### config.mk
export PLATFORM = asap7
export DESIGN_NAME = pwm_capture
export DESIGN_NICKNAME = d
export VERILOG_FILES = /design/src/rtl/pwm_capture.sv
export SDC_FILE = /design/constraint.sdc
export NUM_CORES = 1
export LEC_CHECK = 0
export BUFFER_PORTS_ARGS = -buffer_cell BUFx2_ASAP7_75t_R
export CORE_ASPECT_RATIO = 1.75
export CORE_UTILIZATION = 55
export CORNER = BC
export CTS_BUF_LIST = BUFx4_ASAP7_75t_R
export DETAILED_ROUTE_END_ITERATION = 16
export PLACE_DENSITY = 0.77
export SYNTH_ARGS = -nofsm -noshare
export SYNTH_HDL_FRONTEND = slang
export SYNTH_SLANG_ARGS = --single-unit
### constraint.sdc
# times in ps, capacitances in fF
create_clock -name clk -period 485 [get_ports clk]
set_clock_uncertainty 5 [all_clocks]
set_input_delay 24.25 -clock clk [delete_from_list [all_inputs] [get_ports clk]]
set_output_delay 24.25 -clock clk [all_outputs]
set_load 2 [all_outputs]
### src/rtl/pwm_capture.sv
// pwm_capture: measures an asynchronous PWM input and reports it as a top/cmp pair
// (period-1, high cycles), i.e. the settings that would reproduce the wave.
`timescale 1ns/1ps
module pwm_capture #(
  parameter int W           = 16,
  parameter int SYNC_STAGES = 2
) (
  input  logic         clk,
  input  logic         nrst,
  input  logic         en,
  input  logic         pwm_in,
  output logic [W-1:0] top,
  output logic [W-1:0] cmp,
  output logic         valid,
  output logic         timeout,
  output logic         level
);

  typedef enum logic [1:0] {
    IDLE  = 2'd0,
    ARMED = 2'd1,
    HIGH  = 2'd2,
    LOW   = 2'd3
  } state_t;

  localparam logic [W-1:0] CNT_MAX  = {W{1'b1}};
  localparam logic [W-1:0] CNT_ZERO = {W{1'b0}};
  localparam logic [W-1:0] CNT_ONE  = {{(W-1){1'b0}}, 1'b1};

  logic [SYNC_STAGES-1:0] sync_r;
  logic [SYNC_STAGES:0]   primed_r;
  logic                   s_d_r;
  state_t                 state_r;
  state_t                 state_nxt_s;
  logic [W-1:0]           cnt_r;
  logic [W-1:0]           cnt_nxt_s;
  logic [W-1:0]           cnt_inc_s;
  logic [W-1:0]           hi_r;
  logic [W-1:0]           hi_nxt_s;
  logic [W-1:0]           top_nxt_s;
  logic [W-1:0]           cmp_nxt_s;
  logic                   valid_nxt_s;
  logic                   timeout_nxt_s;
  logic                   s_s;
  logic                   rise_s;
  logic                   fall_s;
  logic                   sat_s;
  logic                   primed_s;

  assign s_s      = sync_r[SYNC_STAGES-1];
  assign rise_s   = s_s & ~s_d_r;
  assign fall_s   = ~s_s & s_d_r;
  assign sat_s    = (cnt_r == CNT_MAX);
  // cnt holds (cycles since accepting rise) - 1, so the incremented value is the true count.
  assign cnt_inc_s = sat_s ? CNT_MAX : (cnt_r + CNT_ONE);
  // The sync chain resets to 0; IDLE must not mistake that for a real low after reset.
  assign primed_s = primed_r[SYNC_STAGES];

  // Input synchronizer, edge-detect delay and post-reset priming marker.
  always_ff @(posedge clk or negedge nrst) begin
    if (!nrst) begin
      sync_r   <= '0;
      primed_r <= '0;
      s_d_r    <= 1'b0;
    end else begin
      sync_r   <= {sync_r[SYNC_STAGES-2:0], pwm_in};
      primed_r <= {primed_r[SYNC_STAGES-1:0], 1'b1};
      s_d_r    <= s_s;
    end
  end

  // Next-state and next-output logic of the capture FSM.
  always_comb begin
    state_nxt_s   = state_r;
    cnt_nxt_s     = cnt_r;
    hi_nxt_s      = hi_r;
    top_nxt_s     = top;
    cmp_nxt_s     = cmp;
    valid_nxt_s   = 1'b0;
    timeout_nxt_s = timeout;
    if (!en) begin
      state_nxt_s   = IDLE;
      cnt_nxt_s     = CNT_ZERO;
      timeout_nxt_s = 1'b0;
    end else begin
      case (state_r)
        IDLE: begin
          if (primed_s && !s_s) begin
            state_nxt_s = ARMED;
          end else begin
            state_nxt_s = IDLE;
          end
        end
        ARMED: begin
          if (rise_s) begin
            state_nxt_s = HIGH;
            cnt_nxt_s   = CNT_ZERO;
          end else begin
            state_nxt_s = ARMED;
          end
        end
        HIGH: begin
          if (fall_s) begin
            state_nxt_s = LOW;
            hi_nxt_s    = cnt_inc_s;
            cnt_nxt_s   = cnt_inc_s;
          end else if (sat_s) begin
            state_nxt_s   = IDLE;
            timeout_nxt_s = 1'b1;
          end else begin
            cnt_nxt_s = cnt_inc_s;
          end
        end
        LOW: begin
          if (rise_s) begin
            state_nxt_s   = HIGH;
            top_nxt_s     = cnt_r;
            cmp_nxt_s     = hi_r;
            valid_nxt_s   = 1'b1;
            timeout_nxt_s = 1'b0;
            cnt_nxt_s     = CNT_ZERO;
          end else if (sat_s) begin
            state_nxt_s   = IDLE;
            timeout_nxt_s = 1'b1;
          end else begin
            cnt_nxt_s = cnt_inc_s;
          end
        end
        default: begin
          state_nxt_s = IDLE;
          cnt_nxt_s   = CNT_ZERO;
        end
      endcase
    end
  end

  // FSM state, counters and registered outputs.
  always_ff @(posedge clk or negedge nrst) begin
    if (!nrst) begin
      state_r <= IDLE;
      cnt_r   <= CNT_ZERO;
      hi_r    <= CNT_ZERO;
      top     <= CNT_ZERO;
      cmp     <= CNT_ZERO;
      valid   <= 1'b0;
      timeout <= 1'b0;
      level   <= 1'b0;
    end else begin
      state_r <= state_nxt_s;
      cnt_r   <= cnt_nxt_s;
      hi_r    <= hi_nxt_s;
      top     <= top_nxt_s;
      cmp     <= cmp_nxt_s;
      valid   <= valid_nxt_s;
      timeout <= timeout_nxt_s;
      level   <= s_s;
    end
  end

endmodule
## Yosys cells after proc, flatten, opt, wreduce, memory -nomap -nowiden

Index checks and enable logic that the tools add are counted.

| word-level totals | value |
|---|---|
| logic and storage cells | 52 |
| input port bits | 4 |
| output and inout port bits | 35 |
| register bits after elaboration | 74 |

| operators by class | value |
|---|---|
| muxes and demuxes | 22 |
| equal/unequal tests | 8 |
| reductions and logical operators | 7 |
| bitwise gates (word level) | 4 |
| $add $sub $neg | 1 |

Operators by type and width:

| cell | number |
|---|---|
| $mux W16 | 6 |
| $pmux W16 S3 | 1 |
| $add A16 B1 Y16 const B | 1 |
| $eq A16 B16 Y1 const B | 1 |
| $mux W2 | 5 |
| $mux W1 | 8 |
| $pmux W2 S4 | 1 |
| $ne A3 B3 Y1 const B | 2 |
| $reduce_and A3 Y1 | 2 |
| $eq A2 B2 Y1 const B | 2 |
| $ne A4 B1 Y1 const B | 1 |
| $reduce_and A2 Y1 | 2 |
| $ne A3 B1 Y1 const B | 1 |
| $and A1 B1 Y1 | 2 |
| $eq A2 B1 Y1 const B | 1 |
| $logic_not A2 Y1 | 1 |
| $not A1 Y1 | 2 |
| $pmux W1 S2 | 1 |
| $logic_and A1 B1 Y1 | 1 |
| $logic_not A1 Y1 | 1 |

## Logic depth before layout (Yosys ltp)

Gate-level depths: netlist of the first run.

| depth | value |
|---|---|
| depth in word-level cells | 6 |
| gate-level depth with buffers | 7 |
| mapped depth without buffers | 4 |

## Least setup slack after synthesis of the first run

OpenSTA, ideal clock, no wires.

| timing path | value |
|---|---|
| kind | reg-to-reg |
| start | register cnt_r[3] |
| end | register hi_r[11] |
| data required time | 465.3 ps |
| slack | 275.8 ps |
| library setup time | 14.7 ps |
| stages on the path, launching flop included | 6 |
| data arrival time | 189.5 ps |
| period minus slack after synthesis | 209.2 ps |
| buffers on the path | 1 |
| path through | DFFASRHQNx1 OR5x1 BUFx6f OR3x1 XOR2x2 OA31x2 |

| between the ends | value |
|---|---|
| word-level cells in the longest chain between the ends | 2 |
| elaborated cells on any way between the ends | 3 |
| classes of those cells | add/sub (1); eq/ne (1); mux (1) |

RTL lines:

| element | line | RTL |
|---|---|---|
| start: declaration | 35 | `logic [W-1:0] cnt_r;` |
| start signal: assignment | 150 | `cnt_r <= cnt_nxt_s;` |
| $add A16 B1 Y16 / $eq A16 B16 Y1 (equally long branches) | 55, 53 |  |
| $mux W16 * | 55 | `assign cnt_inc_s = sat_s ? CNT_MAX : (cnt_r + CNT_ONE);` |
| end signal: assignment | 151 | `hi_r <= hi_nxt_s;` |
| end: declaration | 38 | `logic [W-1:0] hi_r;` |

Mark *: on every way between the ends. The rest lies on a longest branch, timed or not.
A chain may end at the register's enable or synchronous reset.

## Worst setup path in the final report of the first run

| timing path | value |
|---|---|
| start | register cnt_r[0] |
| end | register cnt_r[8] |

| between the ends | value |
|---|---|
| word-level cells in the longest chain between the ends | 6 |
| elaborated cells on any way between the ends | 8 |
| classes of those cells | add/sub (1); eq/ne (1); mux (6) |

RTL lines:

| element | line | RTL |
|---|---|---|
| $add A16 B1 Y16 / $eq A16 B16 Y1 (equally long branches) | 55, 53 |  |
| $mux W16 | 55 |  |
| $mux W16 | 107, 122 |  |
| $mux W16, on equally long branches | 115, 103 |  |
| $pmux W16 S3 * | 86 | `case (state_r)` |
| $mux W16 * | 81 | `if (!en) begin` |

Marked as above.

==> results of run 1 <==
-- logic make-up (layout without fill, tap and decap cells) --
family                 after synthesis  after routing  synth area share, %
flip-flops                          74             74                 54.1
XOR/XNOR                             9              9                 2.78
other                                1             75               0.0843
AND/OR/NAND/NOR                     87             87                 15.6
AO/OA/AOI/OAI                       84             84                 18.8
buffers and inverters               76            110                 8.63
-- worst min-delay path: stages --
cell and delay, ps:
BUFx2 10, BUFx2 15, INVx1 10, AOI221x1 10
-- cell usage in the layout, fill, tap and decap left out --
master	netlist	layout
AND2x2	4	4
NAND3x1	1	1
OAI21x1	12	12
AO221x1	2	2
BUFx4	0	10
OA31x2	2	2
NOR2x1	2	2
INVx1	50	50
AOI221x1	1	1
NAND2x1	42	42
BUFx2	17	43
XOR2x2	2	2
OA211x2	18	18
DFFASRHQNx1	74	74
TIEHIx1	1	75
OR3x1	12	12
AND5x1	2	1
AOI22x1	4	4
OR4x1	7	7
OA21x2	36	36
XNOR2x2	7	7
OR2x2	3	3
AOI21x1	8	8
INVx2	0	3
OR5x1	3	3
INVx3	0	2
OR4x2	1	1
AO32x1	1	1
AND3x1	8	8
BUFx3	4	1
INVx5	0	1
AND5x2	0	1
NOR3x1	2	2
-- per-layer routing --
metal / routed length, um / vias to the layer above / track usage, % / share of wire, %
M1: - / 1220 / - / -
M2: 276 / 1854 / 16.1 / 32
M3: 478 / 189 / 17.6 / 56
M4: 82 / 31 / 2.89 / 9.5
M5: 21 / 0 / 2.36 / 2.4
M6: 0 / 0 / 0 / 0
M7: 0 / - / 0 / 0
-- power groups by stage --
stage / sequential (mW) / clock [mW] / combinational, mW
final: 0.182 / 0.137 / 0.0479
after global routing: 0.183 / 0.145 / 0.0509
after CTS: 0.182 / 0.138 / 0.0481
after detailed placement: 0.186 / 0 / 0.0470
after global placement: 0.186 / 0 / 0.0465
after floorplan: 0.184 / 0 / 0.0346
-- worst max path at each step --
stage / startpoint / end / slack [ps] / depth (start not counted)
floorplan: cnt_r[3] / hi_r[11] / 276 / 5
global placement: cnt_r[0] / cnt_r[4] / 208 / 4
detailed placement: cnt_r[0] / cnt_r[5] / 202 / 4
CTS: cnt_r[0] / cnt_r[8] / 198 / 4
global route: cnt_r[0] / cnt_r[8] / 186 / 4
finish: cnt_r[0] / cnt_r[8] / 194 / 4
-- layout make-up --
cell class / count / area (sq um) / area share, %
sequential: 74 / 28.1 / 46.5
tap: 94 / 2.74 / 4.54
tie: 75 / 3.28 / 5.43
multi-input combinational: 180 / 19.5 / 32.2
inverter: 50 / 2.19 / 3.62
clock buffer: 10 / 1.02 / 1.69
timing repair buffer: 44 / 3.22 / 5.34
clock inverter: 6 / 0.423 / 0.700
-- registers in the layout, summed over array words and instances, names as in the netlist --
| name | cells |
|---|---|
| cmp | 16 |
| cnt_r | 16 |
| hi_r | 16 |
| top | 16 |
| primed_r | 3 |
| state_r | 2 |
| sync_r | 2 |
| level | 1 |
| timeout | 1 |
| valid | 1 |
==> flow_metrics.env, run 1 <==
export IMPL_slowest_delay_ps=69
export IMPL_period_minus_slack_ps=291
export IMPL_cp_top_family="simple AND/OR/NAND/NOR gates"
export IMPL_reg2reg_to="cnt_r[8]"
export IMPL_rr_startpoint="cnt_r[0]"
export IMPL_postRouteAntennaNets=0
export IMPL_post_cts_setup_buffer_count=0
export IMPL_p_int_mw=0.247
export IMPL_p_seq_share_pct=49.7
export IMPL_synthFlopType="DFFASRHQNx1"
export IMPL_leakage_nw=28.2
export IMPL_crit_arrival_ps=320
export IMPL_num_io_pins=39
export IMPL_drive_above_1_share_pct=30.5
export IMPL_clockPowerShare_pct=37.3
export IMPL_stdcell_count=533
export IMPL_p_sw_mw=0.120
export IMPL_cts_root_buf="BUFx4"
export IMPL_hpwl_um=606
export IMPL_drv_cap=0
export IMPL_max_slew_margin_rel_pct=25.0
export IMPL_worstHoldPathCells=4
export IMPL_synth_area_leaders="DFFASRHQNx1, NAND2x1, OA21x2"
export IMPL_worstHoldStart="en"
export IMPL_end_kind="flop"
export IMPL_yosysMostFrequentCell="DFFASRHQNx1"
export IMPL_hold_violations=0
export IMPL_cp_buffers_inverters=0
export IMPL_crit_chain="OR5x1 -> OR4x1 -> NAND2x1 -> OA211x2"
export IMPL_syn_area_per_cell_sq_um=0.157
export IMPL_drcViolationCount=0
export IMPL_ctsResizeCount=0
export IMPL_avgViaCountPerCell=6.18
export IMPL_yosysWarnings=1
export IMPL_synth_top_area_share_pct=54.1
export IMPL_ir_worst_vdd_v=0.00178
export IMPL_slowest_stage="DFFASRHQNx1"
export IMPL_gr_total_overflow=0
export IMPL_wl_um=859
export IMPL_layout_setup_ws_ps=194
export IMPL_clockBufferDepth=2
export IMPL_rsz0062_at_grt="no"
export IMPL_holdPathEnd="timeout"
export IMPL_synthTopCellsByCount="DFFASRHQNx1, INVx1, NAND2x1, OA21x2, OA211x2"
export IMPL_final_cell_area_sq_um=60.4
export IMPL_grt_total_usage_pct=8.00
export IMPL_critical_path_max_fanout=13
export IMPL_required_ps=513
export IMPL_cts_tree="done"
export IMPL_htreeDepth=3
export IMPL_core_area_sq_um=92.5
export IMPL_finalSetupTns_ps=0
export IMPL_die_w_um=9.34
export IMPL_grt_max_degree=75
export IMPL_via_count=3294
export IMPL_post_route_period_util_pct=60.1
export IMPL_yosysSeqAreaShare_pct=54.1
export IMPL_crit_path_start_kind="flop"
export IMPL_antennaDiodeCount=0
export IMPL_fmax_mhz=3430
export IMPL_worst_setup_path_type="flop to flop"
export IMPL_setup_viol=0
export IMPL_whs_ps=6.09
export IMPL_syn_area_sq_um=51.9
export IMPL_syn_to_final_growth_pct=16.4
export IMPL_yosysTopAreaCell="DFFASRHQNx1"
export IMPL_synthArstFlopShare_pct=100
export IMPL_reg2reg_depth=4
export IMPL_slew_viol_final=0
export IMPL_fillers=517
export IMPL_cts_num_sinks=74
export IMPL_portBuffers=38
export IMPL_hp_class="input pin to flop"
export IMPL_dieArea_sq_um=139
export IMPL_yosys_cell_types_count=30
export IMPL_place_congestion=0.528
export IMPL_hold_buffers=5
export IMPL_worst_slew_pin_slew_ps=240
export IMPL_dp_cells=512
export IMPL_drtPass1Iterations=4
export IMPL_fin_nets=438
export IMPL_ys_ff_latch=74
export IMPL_p_comb_share_pct=13.1
export IMPL_dieHeight_um=14.8
export IMPL_path_clk_slew_ps=18
export IMPL_pre_cts_ws_ps=202
export IMPL_grt_pass1_vias=2995
export IMPL_post_route_util_pct=65.3
export IMPL_power_density_mw_per_mm2=6070
export IMPL_swShare_pct=32.7
export IMPL_rows=47
export IMPL_total_power_mw=0.366
export IMPL_status="complete, no violations"
export IMPL_r2r_setup_slack_ps=194
export IMPL_numCtsBuffers=9
export IMPL_syn_instance_count=331
export IMPL_start_util_pct=56.1
export IMPL_dpl_cell_area_sq_um=58.6
export IMPL_first_iter_violations=41
export IMPL_grt_pass1_wl_mm=1.43
export IMPL_worstSkewPairLatency_ps=47
export IMPL_routedWlPerCell_um=1.61
(Power assumes the default switching activity.)
==> run 2, diff against run 1 <==
==> constraint.sdc (replaced) <==
# times in ps, capacitances in fF
create_clock -name clk -period 300 [get_ports clk]
set_clock_uncertainty 5 [all_clocks]
set_input_delay 15 -clock clk [delete_from_list [all_inputs] [get_ports clk]]
set_output_delay 15 -clock clk [all_outputs]
set_load 2 [all_outputs]
==> run 2 against run 1 <==
  * Critical path depth rose by 1
  * Worst hold slack improved by 0.82 ps
  * Design area is 1.7% higher
  * Clock power increased by 61%
  * Die area unchanged
  * Sequential power is 61% higher
  * Critical endpoint is now hi_r[2]
  * Highest routed layer unchanged
  * Clock-buffer cell count did not move
==> flow_metrics.env, run 2 (same netlist as run 1, synthesis figures left out) <==
export IMPL_grt_max_degree=75
export IMPL_holdPathEnd="sync_r[0]"
export IMPL_dieArea_sq_um=139
export IMPL_hold_violations=0
export IMPL_fillers=502
export IMPL_crit_arrival_ps=274
export IMPL_place_congestion=0.518
export IMPL_slew_viol_final=0
export IMPL_core_area_sq_um=92.5
export IMPL_slowest_delay_ps=62
export IMPL_setup_viol=0
export IMPL_htreeDepth=3
export IMPL_worstHoldStart="pwm_in"
export IMPL_numCtsBuffers=9
export IMPL_slowest_stage="OR5x1"
export IMPL_crit_path_start_kind="flop"
export IMPL_whs_ps=6.91
export IMPL_mostFrequentLayoutCell="TIEHIx1"
export IMPL_num_io_pins=39
export IMPL_final_cell_mix="TIEHIx1, DFFASRHQNx1, INVx1"
export IMPL_period_minus_slack_ps=247
export IMPL_hpwl_um=618
export IMPL_rsz0062_at_grt="no"
export IMPL_leakage_nw=29.3
export IMPL_reg2reg_to="hi_r[2]"
export IMPL_routedWlPerCell_um=1.60
export IMPL_grt_total_usage_pct=8.17
export IMPL_critical_path_max_fanout=13
export IMPL_grt_pass1_wl_mm=1.46
export IMPL_gr_total_overflow=0
export IMPL_worst_setup_path_type="flop to flop"
export IMPL_cts_num_sinks=74
export IMPL_status="complete, no violations"
export IMPL_worstSkewPairLatency_ps=48
export IMPL_drive_above_1_share_pct=32.2
export IMPL_portBuffers=38
export IMPL_final_cell_area_sq_um=61.4
export IMPL_grt_pass1_vias=3078
export IMPL_cp_buffers_inverters=1
export IMPL_path_clk_slew_ps=18
export IMPL_worst_slew_pin_slew_ps=103
export IMPL_avgViaCountPerCell=6.00
export IMPL_dieHeight_um=14.8
export IMPL_syn_to_final_growth_pct=18.4
export IMPL_postRouteAntennaNets=0
export IMPL_power_density_mw_per_mm2=9690
export IMPL_clockBufferDepth=2
export IMPL_end_kind="flop"
export IMPL_first_iter_violations=79
export IMPL_total_power_mw=0.595
export IMPL_crit_chain="OR5x1 -> OR4x1 -> BUFx3 -> OA211x2 -> AOI21x1"
export IMPL_wl_um=871
export IMPL_cts_tree="done"
export IMPL_max_slew_margin_rel_pct=67.7
export IMPL_reg2reg_depth=5
export IMPL_dpl_cell_area_sq_um=59.2
export IMPL_rows=47
export IMPL_die_w_um=9.34
export IMPL_drtPass1Iterations=4
export IMPL_ir_worst_vdd_v=0.00223
export IMPL_via_count=3263
export IMPL_rr_startpoint="cnt_r[1]"
export IMPL_drcViolationCount=0
export IMPL_drv_cap=0
export IMPL_cp_top_family="simple AND/OR/NAND/NOR gates"
export IMPL_hp_class="input pin to flop"
export IMPL_r2r_setup_slack_ps=53
export IMPL_antennaDiodeCount=0
export IMPL_cts_root_buf="BUFx4"
export IMPL_worstHoldPathCells=5
export IMPL_required_ps=327
export IMPL_finalSetupTns_ps=0
export IMPL_fin_nets=449
export IMPL_start_util_pct=56.1
export IMPL_post_route_period_util_pct=82.3
export IMPL_ctsResizeCount=0
export IMPL_fmax_mhz=4050
-- run 2: cell count changes in the layout (fill, tap and decap cells not counted), sizes merged --
cell / before / now
BUF: 54 / 65
-- run 2: cell type report --
| type | instances | area, sq um | area share, % |
|---|---|---|---|
| sequential | 74 | 28.1 | 45.7 |
| tie | 75 | 3.28 | 5.34 |
| inverter | 50 | 2.19 | 3.56 |
| clock inverter | 6 | 0.423 | 0.689 |
| multi-input combinational | 180 | 19.5 | 31.7 |
| timing repair buffer | 55 | 4.23 | 6.89 |
| tap | 94 | 2.74 | 4.46 |
| clock buffer | 10 | 1.02 | 1.66 |
-- run 2: through the flow --
stage | instances | utilization (%) | setup WS [ps]
after floorplan | 405 | - | 90.8
after global placement | 518 | 64.0 | 62.4
after detailed placement | 518 | 64.0 | 58.6
after CTS | 542 | 66.2 | 54.8
after global routing | 544 | 66.4 | 46.8
final | 544 | 66.4 | 53.0
-- run 2: worst max-delay path by stage --
stage	from	to	depth (start not counted)	slack, ps
after floorplan	cnt_r[3]	hi_r[11]	5	91
after CTS	cnt_r[1]	hi_r[2]	5	55
after detailed placement	cnt_r[1]	hi_r[2]	5	59
final	cnt_r[1]	hi_r[2]	5	53
after global routing	cnt_r[1]	cnt_r[6]	4	47
after global placement	cnt_r[1]	hi_r[2]	5	62
-- run 2: repair_timing --
item | CTS | global route
setup buffers | 0 | 0
endpoints found under the hold margin | 78 | 6
hold buffers | 8 | 2
-- run 2: worst reg2reg max path: cells and delay by family, from the launching register on --
kind                   cells  stage delay [ps]
DFF                        1               61
AOI/OAI and AO/OA          2               41
and+or+nand+nor            2              103
buffers and inverters      1               22
-- run 2: where the power goes --
part / internal, mW / switching [mW] / leakage [nW]
registers: 0.276 / 0.0171 / 7.90
clock network: 0.0883 / 0.133 / 1.04
logic: 0.0352 / 0.0454 / 20.4
total: 0.400 / 0.195 / 29.3
-- run 2: per-layer routing --
| layer | wire length (um) | track usage, % |
|---|---|---|
| M2 | 297 | 16.1 |
| M7 | 0 | 0 |
| M6 | 0 | 0 |
| M3 | 490 | 18.4 |
| M5 | 22 | 2.62 |
| M4 | 61 | 2.60 |
==> run 3, diff against run 2 <==
--- a/config.mk
+++ b/config.mk
@@ -11,7 +11,7 @@
 export CORNER = BC
 export CTS_BUF_LIST = BUFx4_ASAP7_75t_R
 export DETAILED_ROUTE_END_ITERATION = 16
-export PLACE_DENSITY = 0.77
+export PLACE_DENSITY = 0.8
 export SYNTH_ARGS = -nofsm -noshare
 export SYNTH_HDL_FRONTEND = slang
 export SYNTH_SLANG_ARGS = --single-unit
==> constraint.sdc (replaced) <==
# times in ps, capacitances in fF
create_clock -name clk -period 215 [get_ports clk]
set_clock_uncertainty 5 [all_clocks]
set_input_delay 10.75 -clock clk [delete_from_list [all_inputs] [get_ports clk]]
set_output_delay 10.75 -clock clk [all_outputs]
set_load 2 [all_outputs]
==> run 3 against run 2 <==
  * Power is 41% higher
  * Critical path depth fell by 1
  * Flip-flop and latch count did not move
  * Clock power increased by 40%
  * Sequential share of layout area shrank 1.5 points
  * First-iteration DRC count up 13%
  * Die area is the same
  * Maximum frequency increased by 17%
==> flow_metrics.env, run 3 (same netlist as run 1, synthesis figures left out) <==
export IMPL_status="complete, no violations"
export IMPL_drv_cap=0
export IMPL_finalSetupTns_ps=0
export IMPL_routedWlPerCell_um=1.67
export IMPL_power_density_mw_per_mm2=13200
export IMPL_grt_max_degree=38
export IMPL_gr_total_overflow=0
export IMPL_stdcell_count=567
export IMPL_fmax_mhz=4730
export IMPL_leakage_nw=32.8
export IMPL_drive_above_1_share_pct=35.9
export IMPL_postRouteAntennaNets=0
export IMPL_final_cell_area_sq_um=63.5
export IMPL_max_slew_margin_rel_pct=75.4
export IMPL_period_minus_slack_ps=212
export IMPL_num_io_pins=39
export IMPL_core_area_sq_um=92.5
export IMPL_path_clk_slew_ps=18
export IMPL_required_ps=244
export IMPL_hpwl_um=674
export IMPL_hold_violations=0
export IMPL_ir_worst_vdd_v=0.00335
export IMPL_cts_root_buf="BUFx4"
export IMPL_r2r_setup_slack_ps=3
export IMPL_numCtsBuffers=9
export IMPL_final_cell_mix="TIEHIx1, DFFASRHQNx1, INVx1, BUFx2, NAND2x1"
export IMPL_setup_viol=0
export IMPL_worstHoldPathCells=5
export IMPL_dieArea_sq_um=139
export IMPL_grt_total_usage_pct=8.63
export IMPL_worst_setup_path_type="flop to flop"
export IMPL_crit_path_start_kind="flop"
export IMPL_cts_num_sinks=74
export IMPL_wl_um=945
export IMPL_reg2reg_to="cnt_r[6]"
export IMPL_slew_viol_final=0
export IMPL_cts_tree="done"
export IMPL_post_route_period_util_pct=98.4
export IMPL_worstHoldStart="pwm_in"
export IMPL_mostFrequentLayoutCell="TIEHIx1"
export IMPL_grt_pass1_wl_mm=1.52
export IMPL_rr_startpoint="cnt_r[0]"
export IMPL_rows=47
export IMPL_total_power_mw=0.836
export IMPL_htreeDepth=3
export IMPL_dieHeight_um=14.8
export IMPL_dpl_cell_area_sq_um=60.9
export IMPL_via_count=3446
export IMPL_holdPathEnd="sync_r[0]"
export IMPL_grt_pass1_vias=3182
export IMPL_dp_cells=537
export IMPL_worst_slew_pin_slew_ps=78.9
export IMPL_reg2reg_depth=4
export IMPL_drtPass1Iterations=3
export IMPL_drcViolationCount=0
export IMPL_end_kind="flop"
export IMPL_die_w_um=9.34
export IMPL_worstSkewPairLatency_ps=47
export IMPL_pre_cts_ws_ps=1.17
export IMPL_avgViaCountPerCell=6.08
export IMPL_critical_path_max_fanout=12
export IMPL_place_congestion=0.525
export IMPL_start_util_pct=56.1
export IMPL_layout_setup_ws_ps=3.42
export IMPL_first_iter_violations=89
export IMPL_fin_nets=472
export IMPL_portBuffers=38
export IMPL_hp_class="input pin to flop"
export IMPL_rsz0062_at_grt="yes"
export IMPL_syn_to_final_growth_pct=22.4
export IMPL_crit_arrival_ps=240
export IMPL_clockBufferDepth=2
export IMPL_antennaDiodeCount=0
-- run 3: metrics by stage --
step                hold slack [ps]  utilization (%)
global placement               6.80             65.9
detailed placement             6.97             65.9
finish                         3.60             68.6
CTS                            2.82             68.3
floorplan                     -11.2                -
global route                   1.74             68.6
-- run 3: worst max-delay path by stage --
| stage | start | endpoint | cells after the start |
|---|---|---|---|
| after floorplan | cnt_r[3] | hi_r[11] | 5 |
| after global placement | cnt_r[4] | cnt_r[7] | 4 |
| after detailed placement | cnt_r[4] | cnt_r[6] | 4 |
| after CTS | cnt_r[4] | hi_r[11] | 5 |
| after global routing | cnt_r[0] | cnt_r[6] | 4 |
| final | cnt_r[0] | cnt_r[6] | 4 |
-- run 3: worst max-delay path: stages, from the launching register on --
cell and delay, ps:
DFFASRHQNx1 45, OR5x2 49, OR4x1 34, NAND2x1 34
OA211x2 29
-- run 3: power by group --
part | total (mW) | switching [mW] | internal (mW)
Combinational | 0.116 | 0.0657 | 0.0507
Sequential | 0.409 | 0.0239 | 0.385
Clock | 0.310 | 0.187 | 0.123
Total | 0.836 | 0.277 | 0.559
-- run 3: cell type report --
| type | instances | area (sq um) |
|---|---|---|
| multi-input cells | 180 | 19.5 |
| fillers | 474 | 29.0 |
| clock inverters | 6 | 0.423 |
| well taps | 94 | 2.74 |
| tie cells | 75 | 3.28 |
| flip-flops and latches | 74 | 28.1 |
| repair buffers | 78 | 6.28 |
| clock buffers | 10 | 1.02 |
| inverters | 50 | 2.20 |
-- run 3: layer usage --
| metal | global-route usage [%] | vias up | wire length [um] |
|---|---|---|---|
| M1 | - | 1288 | - |
| M2 | 16.5 | 1929 | 294 |
| M3 | 20.0 | 196 | 552 |
| M4 | 2.27 | 33 | 70 |
| M5 | 2.95 | 0 | 28 |
| M6 | 0 | 0 | 0 |
| M7 | 0 | - | 0 |
-- run 3: repair_timing --
item | in CTS | in global routing
hold endpoints to repair | 22 | 0
hold buffers | 11 | 0
endpoints found under the setup margin | 14 | 21
resized for setup | 1 | 1
setup buffers | 0 | 3
pin swaps | 0 | 1
